[config.mk]
export PLATFORM = ihp-sg13g2
export DESIGN_NAME = hedios_tx_arbiter
export DESIGN_NICKNAME = d
export VERILOG_FILES = /design/src/rtl/hedios_tx_arbiter.sv
export SDC_FILE = /design/constraint.sdc
export NUM_CORES = 1
export LEC_CHECK = 0
export BUFFER_PORTS_ARGS = -buffer_cell sg13g2_buf_2
export CAP_MARGIN = 15
export CORE_ASPECT_RATIO = 0.7
export CORE_MARGIN = 17
export CORE_UTILIZATION = 49
export DETAILED_ROUTE_END_ITERATION = 16
export PLACE_DENSITY = 0.78
export SYNTH_ARGS = -nofsm -noshare
export SYNTH_HDL_FRONTEND = slang
export SYNTH_SLANG_ARGS = --single-unit
export TNS_END_PERCENT = 100
[constraint.sdc]
create_clock -name clk -period 3.3 [get_ports clk]
set_clock_uncertainty 0.2 [all_clocks]
set_input_delay 0.495 -clock clk [delete_from_list [all_inputs] [get_ports clk]]
set_output_delay 0.495 -clock clk [all_outputs]
set_load 0.03 [all_outputs]
[src/rtl/hedios_tx_arbiter.sv]
// Round-robin scheduler sharing the Hedios UART endpoint's single packet-transmit path.
// Optional sender watchdog is compiled in by defining HEDIOS_TX_TIMEOUT_EN.
module hedios_tx_arbiter #(
  parameter int REQ_COUNT      = 4,
  parameter int DATA_WIDTH     = 40,
  parameter int TIMEOUT_CYCLES = 1_000_000
) (
  input  logic                            clk,
  input  logic                            rst_n,
  input  logic [REQ_COUNT-1:0]            req_valid,
  input  logic [REQ_COUNT*DATA_WIDTH-1:0] req_data,
  output logic [REQ_COUNT-1:0]            req_ready,
  output logic                            tx_valid,
  output logic [DATA_WIDTH-1:0]           tx_data,
  input  logic                            tx_ready,
  input  logic                            tx_done,
  output logic                            busy,
  output logic [$clog2(REQ_COUNT)-1:0]    grant_id,
  output logic                            timeout_err
);
  // state     | meaning
  // IDLE      | no packet held; arbitrate among req_valid
  // OFFER     | tx_valid high, waiting for the sender to take tx_data
  // WAIT_DONE | packet accepted, waiting for tx_done

  localparam int IDX_W = $clog2(REQ_COUNT);

  typedef enum logic [1:0] {ST_IDLE, ST_OFFER, ST_WAIT_DONE} state_t;

  state_t                 state, state_nxt;
  logic [IDX_W-1:0]       last_grant, last_grant_nxt;
  logic [REQ_COUNT-1:0]   req_ready_nxt;
  logic                   tx_valid_nxt;
  logic [DATA_WIDTH-1:0]  tx_data_nxt;
  logic                   busy_nxt;
  logic [IDX_W-1:0]       grant_id_nxt;
  logic                   timeout_err_nxt;
  logic [IDX_W-1:0]       win_idx;
  logic [IDX_W-1:0]       cand;
  logic                   done_now;

  function automatic logic [IDX_W-1:0] wrap_idx(input logic [IDX_W-1:0] base,
                                                input int unsigned off);
    int unsigned s;
    s = (32'(base) + off) % REQ_COUNT;
    return IDX_W'(s);
  endfunction

  // Scan offsets high to low so the nearest set bit after last_grant wins.
  always_comb begin
    win_idx = '0;
    cand    = '0;
    for (int off = REQ_COUNT; off >= 1; off--) begin
      cand = wrap_idx(last_grant, off);
      if (req_valid[cand]) win_idx = cand;
    end
  end

  assign done_now = ((state == ST_OFFER) && tx_ready && tx_done) ||
                    ((state == ST_WAIT_DONE) && tx_done);

`ifdef HEDIOS_TX_TIMEOUT_EN
  localparam logic [31:0] TMO_LAST = 32'(TIMEOUT_CYCLES - 1);
  logic [31:0] tmo_cnt, tmo_cnt_nxt;
  always_comb begin
    tmo_cnt_nxt = (state == ST_IDLE) ? '0 : tmo_cnt + 32'd1;
  end
`else
  logic unused_tmo_cfg;
  assign unused_tmo_cfg = (TIMEOUT_CYCLES > 0);
`endif

  always_comb begin
    state_nxt       = state;
    last_grant_nxt  = last_grant;
    req_ready_nxt   = '0;
    tx_valid_nxt    = tx_valid;
    tx_data_nxt     = tx_data;
    busy_nxt        = busy;
    grant_id_nxt    = grant_id;
    timeout_err_nxt = 1'b0;
    unique case (state)
      ST_IDLE: begin
        if (|req_valid) begin
          state_nxt              = ST_OFFER;
          tx_data_nxt            = req_data[32'(win_idx)*DATA_WIDTH +: DATA_WIDTH];
          grant_id_nxt           = win_idx;
          req_ready_nxt[win_idx] = 1'b1;
          tx_valid_nxt           = 1'b1;
          busy_nxt               = 1'b1;
        end
      end
      ST_OFFER: begin
        if (tx_ready) begin
          tx_valid_nxt = 1'b0;
          state_nxt    = tx_done ? ST_IDLE : ST_WAIT_DONE;
        end
      end
      ST_WAIT_DONE: tx_valid_nxt = 1'b0;
      default:      state_nxt    = ST_IDLE;
    endcase
    if (done_now) begin
      state_nxt      = ST_IDLE;
      busy_nxt       = 1'b0;
      last_grant_nxt = grant_id;
    end
`ifdef HEDIOS_TX_TIMEOUT_EN
    // Abort advances the pointer too, so a stuck sender cannot starve others.
    else if ((state != ST_IDLE) && (tmo_cnt == TMO_LAST)) begin
      state_nxt       = ST_IDLE;
      tx_valid_nxt    = 1'b0;
      busy_nxt        = 1'b0;
      timeout_err_nxt = 1'b1;
      last_grant_nxt  = grant_id;
    end
`endif
  end

  always_ff @(posedge clk) begin
    if (!rst_n) begin
      state       <= ST_IDLE;
      last_grant  <= IDX_W'(REQ_COUNT - 1);
      req_ready   <= '0;
      tx_valid    <= 1'b0;
      tx_data     <= '0;
      busy        <= 1'b0;
      grant_id    <= '0;
      timeout_err <= 1'b0;
`ifdef HEDIOS_TX_TIMEOUT_EN
      tmo_cnt     <= '0;
`endif
    end else begin
      state       <= state_nxt;
      last_grant  <= last_grant_nxt;
      req_ready   <= req_ready_nxt;
      tx_valid    <= tx_valid_nxt;
      tx_data     <= tx_data_nxt;
      busy        <= busy_nxt;
      grant_id    <= grant_id_nxt;
      timeout_err <= timeout_err_nxt;
`ifdef HEDIOS_TX_TIMEOUT_EN
      tmo_cnt     <= tmo_cnt_nxt;
`endif
    end
  end

endmodule

# ---- Word-level counts from Yosys, hierarchy flattened
# Cells that the tools add are included.
dict set report totals {
  wordCells 59
  ff_bits 52
  out_inout_bits 49
}
dict set report classes {
  n_eq_ne 4
  add_sub_neg 4
  mux 21
  mul 1
  n_shift 1
  bitwise 2
  n_reduce_logical 13
  n_lt_le_gt_ge 6
}
# cell n
set op_table {}
lappend op_table {{$shiftx 160x9->40} 1}
lappend op_table {{$lt 2x3->1 const B} 5}
lappend op_table {{$mux 2} 7}
lappend op_table {{$reduce_and 3->1} 3}
lappend op_table {{$bmux 1 s2} 4}
lappend op_table {{$mux 1} 7}
lappend op_table {{$pmux 2 s3} 1}
lappend op_table {{$mul 2x3->5 const B} 1}
lappend op_table {{$add 2x1->2 const B} 2}
lappend op_table {{$add 2x2->2 const B} 2}
lappend op_table {{$logic_and 1x1->1} 4}
lappend op_table {{$ne 2x2->1 const B} 2}
lappend op_table {{$reduce_or 4->1} 1}
lappend op_table {{$pmux 1 s3} 1}
lappend op_table {{$reduce_bool 3->1} 1}
lappend op_table {{$demux 1 s2} 1}
lappend op_table {{$eq 2x1->1 const B} 1}
lappend op_table {{$eq 2x2->1 const B} 1}
lappend op_table {{$ge 2x1->1 const B} 1}
lappend op_table {{$logic_not 2->1} 1}
lappend op_table {{$not 1->1} 2}
lappend op_table {{$reduce_and 2->1} 1}
lappend op_table {{$reduce_or 2->1} 1}
lappend op_table {{$logic_or 1x1->1} 1}

# ---- Depth between registers and ports, before layout
# Gate-level depths: netlist (run 1).
dict set report depth {
  word_depth 11
  mapped_depth 10
  mapped_depth_nobuf 5
}

# ---- Least setup slack after synthesis (run 1)
# OpenSTA, ideal clock, no wires.
dict set report synth_path {
  path_kind {input to register}
  startpoint {in req_valid[1]}
  endpoint {reg tx_data[0]}
  setup_time_ns 0.119
  setup_slack_ns 1.495
  n_path_buf 5
  stages 10
  arrival_time_ns 1.486
  required_ns 2.981
  cell_sequence {buf_8 -> nor2b_1 -> buf_4 -> a21o_1 -> buf_2 -> a221oi_1 -> buf_2 -> buf_8 -> mux2_1 -> a21o_1}
}
dict set report synth_via {
  elab_chain_cells 8
  elab_cells_between_ends 16
  classes_between {mul: 1; shift: 1; mux: 12; reduce/logical: 2}
}
# element line
set synth_rtl {}
lappend synth_rtl {{from (decl)} 10} ;# input logic [REQ_COUNT-1:0] req_valid,
lappend synth_rtl {{$bmux 1 s2} 55} ;# if (req_valid[cand]) win_idx = cand;
lappend synth_rtl {{$mux 1 (not written as such)} 55}
lappend synth_rtl {{$mux 2 (4 in series)} 55}
lappend synth_rtl {{$mul 2x3->5} 86} ;# tx_data_nxt = req_data[32'(win_idx)*DATA_WIDTH +: DATA_WIDTH];
lappend synth_rtl {{$shiftx 160x9->40} 86}
lappend synth_rtl {{to (signal assigned)} 137} ;# tx_data <= tx_data_nxt;
lappend synth_rtl {{to (decl)} 14} ;# output logic [DATA_WIDTH-1:0] tx_data,
# Parallel ways exist; a longest one is shown, timed or not. The select of a mux whose other input is x is not followed.
# A chain may end at the register's enable or synchronous reset.

# ---- Worst setup path after layout (run 1)
dict set report layout_path {
  startpoint {reg last_grant[1]}
  endpoint {reg tx_data[29]}
}
dict set report layout_via {
  elab_chain_cells 9
  elab_cells_between_ends 18
  classes_between {add/sub: 4; mul: 1; shift: 1; mux: 12}
}
# element line
set layout_rtl {}
lappend layout_rtl {{from (decl)} 31} ;# logic [IDX_W-1:0] last_grant, last_grant_nxt;
lappend layout_rtl {{from (signal assigned)} 122} ;# last_grant <= IDX_W'(REQ_COUNT - 1);
lappend layout_rtl {{from (signal assigned)} 134} ;# last_grant <= last_grant_nxt;
lappend layout_rtl {{$add 2x1->2} 45} ;# s = (32'(base) + off) % REQ_COUNT;
lappend layout_rtl {{$bmux 1 s2} 55}
lappend layout_rtl {{$mux 1 (not written as such)} 55}
lappend layout_rtl {{$mux 2 (3 in series)} 55}
lappend layout_rtl {{$mux 2 (*)} 55}
lappend layout_rtl {{$mul 2x3->5 (*)} 86}
lappend layout_rtl {{$shiftx 160x9->40 (*)} 86}
# Mark *: on every way between the ends. The rest lies on a longest branch, timed or not. The select of a mux whose other input is x is not followed.

==> metrics.md, run 1 <==
| Metric | Value |
|---|---|
| Status | `completed` |
| Starting Density | `0.504` |
| Worst Max-Slew Pin Slew | `a little over 600 ps` |
| Vias | `5007` |
| Area delta synth->final | `31.6%` |
| Share of layout cells above drive strength 1 | `0.271` |
| First-pass GRT wire length | `approximately 35000 µm` |
| Max clock buf depth | `2` |
| Register area | `0.00255 mm²` |
| Port Buffers | `215` |
| Top cell by count, worst path | `buf_1` |
| Sw Share | `0.270` |
| Antenna Violating Nets Remaining | `0` |
| Slew Limit Fails | `0` |
| GR Overflow Total | `0` |
| # resized after CTS | `0` |
| Vias per cell | `a little over 6` |
| Count of final hold-check violations | `0` |
| Initial antenna violation count | `0` |
| Crit-path max FO | `8` |
| Die Y | `139 µm` |
| Register area share after synthesis | `0.332` |
| Die area | `0.0255 mm²` |
| Period minus WS final | `2150 ps` |
| Final Cell Area | `0.0101 mm²` |
| Synth warn | `1` |
| CP cell instances | `buf_1, mux2_1, buf_1, buf_1, buf_1, buf_1, buf_1, and3_1, a221oi_1, a21o_1, a21oi_1` |
| Fin crit share | `0.651` |
| Hold_buf cts | `0` |
| DP Cell Count | `814` |
| Net Switching | `0.509 mW` |
| RSZ-0062 raised after global routing | `false` |
| Crit path DAT | `2000 ps` |
| Vias in the first global route | `5343` |
| Max-fanout violation count | `0` |
| Critical path class | `reg -> reg` |
| Worst path slowest cell | `dfrbpq_1` |
| Clock share of power | `0.203` |
| Family with the most delay on the worst path | `buffers and inverters` |
| CP peak stage delay | `~230 ps` |
| Ant diodes | `0` |
| Count leader, synth | `o21ai_1` |
| Clock Sinks | `52` |
| Footprint of the multi-input gates | `0.00428 mm²` |
| Post-synthesis instance total | `about 540` |
| Predominant post-synthesis flop cell | `dfrbpq_1` |
| Area share of the largest cell type after synthesis | `0.332` |
| Total Routing Usage GR | `0.118` |
| Final HPWL DP | `18900 µm` |
| Root buffer cell | `buf_8` |
| Wire per inst | `~28 µm` |
| PnR Total Power | `around 1.9 mW` |
| Synthesized area | `0.00768 mm²` |
| Cell area power density | `~190 mW/mm²` |
| VDD IR max | `3360 µV` |
| Initial DRT Pass Iterations | `5` |
| WHS | `116 ps` |
| Setup TNS | `0 ps` |
| Num ports | `~220` |
| Worst Hold Class | `reg -> reg` |
| Number of distinct library cells after synthesis | `26` |
| Pint | `~1.4 mW` |
| Rel. slew slack | `0.754` |
| PnR worst setup slack | `1150 ps` |
| DRC | `0` |
| Largest net degree at the start of global routing | `9` |
| CTS Buf Count | `9` |
| Reg clk slew, reported paths | `40 ps` |
| Top cells by count, synth | `o21ai_1 (88), a21oi_1 (66), a221oi_1 (63)` |
| DR iter-0 viols | `about 590` |
| DIE WIDTH | `184 µm` |
| CTS tree | `built` |
| Buf/Inv on CP | `6` |
| Largest area contributor in the netlist | `dfrbpq_1` |
| Critical Path End Type | `flop` |
| Core Util, Final | `0.664` |
| Final Non-Filler Cells | `827` |
| Top cells by area, synth | `dfrbpq_1 (33%), a221oi_1 (12%), o21ai_1 (10%)` |
| Pre-CTS WS | `around 1000 ps` |
| Rows | `27` |
| Layout Nets | `993` |
| Comb power frac | `0.279` |
| Nature of the critical path startpoint | `flop` |
| Yosys reg bits | `52` |
| P_leak | `around 370 nW` |
| Fill cells | `between 800 and 900` |
| Sequential power share | `0.518` |
| Placed Area | `around 0.0099 mm²` |
| Core Region | `0.0152 mm²` |
| Max Cap Viol | `0` |
| Fmax | `466 MHz` |
| Synthesized area per cell | `14.3 µm²` |
| Setup violations, final | `0` |
| Required time worst endpoint | `approximately 3200 ps` |
| Routed WL | `approximately 23000 µm` |
| Setup bufs post-CTS | `0` |
| Skew-Pair Late Insertion Delay | `180 ps` |
| GPL Wtd Cong | `0.591` |
| Htree depth | `3` |
| N_taps | `0` |
## worst reg2reg max path: stages (launching register included)
cell,delay [ps]
dfrbpq_1,230
buf_1,190
mux2_1,160
buf_1,150
buf_1,160
buf_1,150
buf_1,180
buf_1,180
and3_1,150
a221oi_1,50
a21o_1,150
a21oi_1,80
## power by group through the flow
stage	logic [mW]	registers (mW)	clock network (mW)
finish	0.525	0.975	0.382
global route	0.572	0.981	0.407
CTS	0.522	0.975	0.386
detailed placement	0.520	0.983	0
global placement	0.507	0.981	0
floorplan	0.272	1.04	0
## routing by layer
layer,global-route usage,vias up,routed length (µm)
Metal3,0.189,182,10100
Metal2,0.290,2281,11800
Metal4,0.00509,2,881
Metal5,0,-,21
Metal1,-,2542,-
## registers in the layout, indices dropped and copies added (netlist names)
signal and flops:
req_ready 4, tx_valid 1, last_grant 2, grant_id 2, state 2, busy 1, tx_data 40
## worst paths after layout
path / startpoint / end / slack, ps / depth (start not counted)
worst min register to register: state[1]$_SDFFE_PP0P_ / state[0]$_SDFFE_PP0P_ / 120 / 1
worst min-delay path: state[1]$_SDFFE_PP0P_ / state[0]$_SDFFE_PP0P_ / 120 / 1
worst max-delay path: last_grant[1]$_SDFFE_PN1P_ / tx_data[29]$_SDFFE_PN0P_ / 1150 / 11
worst max register to register: last_grant[1]$_SDFFE_PN1P_ / tx_data[29]$_SDFFE_PN0P_ / 1150 / 11
## cells by family (layout without fill, tap and decap cells)
| group | Yosys count | after routing | synth area share |
|---|---|---|---|
| other cells | 2 | 53 | 0.00189 |
| simple gates | 105 | 105 | 0.132 |
| compound gates | 261 | 261 | 0.373 |
| flops | 52 | 52 | 0.332 |
| buf+inv | 97 | 334 | 0.110 |
| mux | 22 | 22 | 0.0520 |
## layout make-up
type,instances,share of cell area
multi-input cells,388,0.423
flip-flops and latches,52,0.252
repair buffers,293,0.249
tie cells,53,0.0380
clock buffers,9,0.0210
inverters,28,0.0151
clock inverters,4,0.00215
## cell usage in the layout (no fill, tap or decap), drive strengths merged
cell / instances
nand2: 12
nand2b: 7
and3: 21
tiehi: 52
a221oi: 63
nand3: 3
nor4: 2
inv: 32
tielo: 1
o21ai: 88
a22oi: 1
a21oi: 66
dfrbpq: 52
a21o: 43
or2: 2
and4: 1
nor3: 2
nor2: 5
nor2b: 46
buf: 302
and2: 3
or3: 1
mux2: 22
Power figures use the tool's default switching activity.
==> run 2, diff against run 1 <==
Settings changed: CORE_UTILIZATION 49 to 45, PLACE_DENSITY 0.78 to 0.76.
Clock period 3.3 ns to 1.9 ns, I/O delays scaled along.
==> metrics.md, run 2 (same netlist as run 1, synthesis figures left out) <==
| Metric | Value |
|---|---|
| Vias per cell | `5.98` |
| Largest net degree at the start of global routing | `9` |
| CP peak stage delay | `roughly 300 ps` |
| Setup bufs post-CTS | `0` |
| CTS tree | `built` |
| Setup TNS | `0 ps` |
| Period minus WS final | `1750 ps` |
| Ant diodes | `0` |
| Hold_buf cts | `0` |
| Largest Register | `tx_data` |
| Required time worst endpoint | `1760 ps` |
| DR iter-0 viols | `376` |
| Fill cells | `928` |
| Vias in the first global route | `roughly 5200` |
| Crit-path max FO | `8` |
| Rows | `28` |
| Family with the most delay on the worst path | `compound AO/OA/AOI/OAI gates` |
| Die area | `0.0273 mm²` |
| Worst Hold Class | `in -> reg` |
| Root buffer cell | `buf_8` |
| Num ports | `217` |
| PnR Total Power | `3.28 mW` |
| Layout Nets | `between 1000 and 1500` |
| Rel. slew slack | `0.839` |
| Worst Max-Slew Pin Slew | `roughly 400 ps` |
| Final Non-Filler Cells | `844` |
| Htree depth | `3` |
| Wire per inst | `27.3 µm` |
| Vias | `5047` |
| Skew-Pair Late Insertion Delay | `180 ps` |
| Status | `completed` |
| Slew Limit Fails | `0` |
| Core Region | `0.0165 mm²` |
| Max reg flops | `40` |
| Max Cap Viol | `0` |
| Routed WL | `23000 µm` |
| DIE WIDTH | `190 µm` |
| Most frequent cells in the layout | `buf_2 (229), o21ai_1 (88), buf_1 (74)` |
| P_leak | `435 nW` |
| # resized after CTS | `0` |
| Hold Path Cell Cnt | `2` |
| CTS Buf Count | `9` |
| GPL Wtd Cong | `0.615` |
| Starting Density | `0.467` |
| Setup violations, final | `0` |
| Reg clk slew, reported paths | `30 ps` |
| GR Overflow Total | `0` |
| CP cell instances | `buf_1, nand2b_1, a21oi_1, buf_8, buf_1, o21ai_1, a21oi_1, a21o_1` |
| Most common cell after layout, fill and taps aside | `buf_2` |
| Fin crit share | `0.924` |
| DRC | `0` |
| Cell area power density | `317 mW/mm²` |
| Crit path DAT | `1620 ps` |
| WHS | `34.5 ps` |
| Clock Sinks | `52` |
| N_taps | `0` |
| Buf/Inv on CP | `3` |
| Fmax | `570 MHz` |
| Register area | `0.00255 mm²` |
| Nature of the critical path startpoint | `flop` |
| R2R cell count | `8` |
| Count of final hold-check violations | `0` |
| Worst path slowest cell | `a21oi_1` |
| First-pass GRT wire length | `between 30000 and 40000 µm` |
| Critical Path End Type | `flop` |
| Antenna Violating Nets Remaining | `0` |
| Area delta synth->final | `34.7%` |
| Die Y | `143 µm` |
| DP Cell Count | `831` |
| Worst path depth | `8` |
| Initial DRT Pass Iterations | `5` |
| Top flop regs | `tx_data: 40 flops, req_ready: 4 flops` |
| Final HPWL DP | `19600 µm` |
| Core Util, Final | `0.629` |
| Port Buffers | `215` |
| Initial antenna violation count | `0` |
| Total Routing Usage GR | `0.111` |
| Share of layout cells above drive strength 1 | `0.290` |
| Critical path class | `reg -> reg` |
| Max clock buf depth | `2` |
| RSZ-0062 raised after global routing | `false` |
| VDD IR max | `4150 µV` |
| Max-fanout violation count | `0` |
| Footprint of the multi-input gates | `0.00428 mm²` |
[run 2: routing by layer]
| layer | global-route usage | vias to the layer above | routed length [µm] | part of all wire |
|---|---|---|---|---|
| Metal1 | - | 2582 | - | - |
| Metal5 | 0 | - | 2 | 0.000087 |
| Metal2 | 0.285 | 2308 | 12100 | 0.53 |
| Metal3 | 0.173 | 155 | 10000 | 0.44 |
| Metal4 | 0.00256 | 2 | 890 | 0.039 |
[run 2: layout make-up]
class | instances | share of cell area
repair buffers | 310 | 0.266
clock buffers | 9 | 0.0205
inverters | 28 | 0.0147
multi-input cells | 388 | 0.413
tie cells | 53 | 0.0372
flip-flops and latches | 52 | 0.246
clock inverters | 4 | 0.00210
[run 2: worst paths after layout]
check	startpoint	to	slack, ps
worst min register to register	tx_valid$_SDFFE_PN0P_	tx_valid$_SDFFE_PN0P_	120
worst min-delay path	tx_done	state[1]$_SDFFE_PP0P_	30
worst max-delay path	last_grant[1]$_SDFFE_PN1P_	tx_data[31]$_SDFFE_PN0P_	150
worst max register to register	last_grant[1]$_SDFFE_PN1P_	tx_data[31]$_SDFFE_PN0P_	150
[run 2: through the flow]
| stage | setup slack [ps] | cell area, µm² |
|---|---|---|
| after global routing | 19.5 | 10300 |
| after detailed placement | 35.3 | 10100 |
| after global placement | 170 | 10100 |
| final | 145 | 10300 |
| after floorplan | 305 | 8050 |
| after CTS | 144 | 10300 |
[run 2: where the power goes]
part	internal [mW]	switching, mW	total, mW
clock network	0.355	0.283	0.639
registers	1.64	0.0535	1.70
logic	0.410	0.533	0.944
[run 2: worst register-to-register path, delay by kind of cell (launching register included)]
family          cells  stage delay (ps)
buf+inv             3              490
simple gates        1              100
flops               1              240
compound gates      4              600
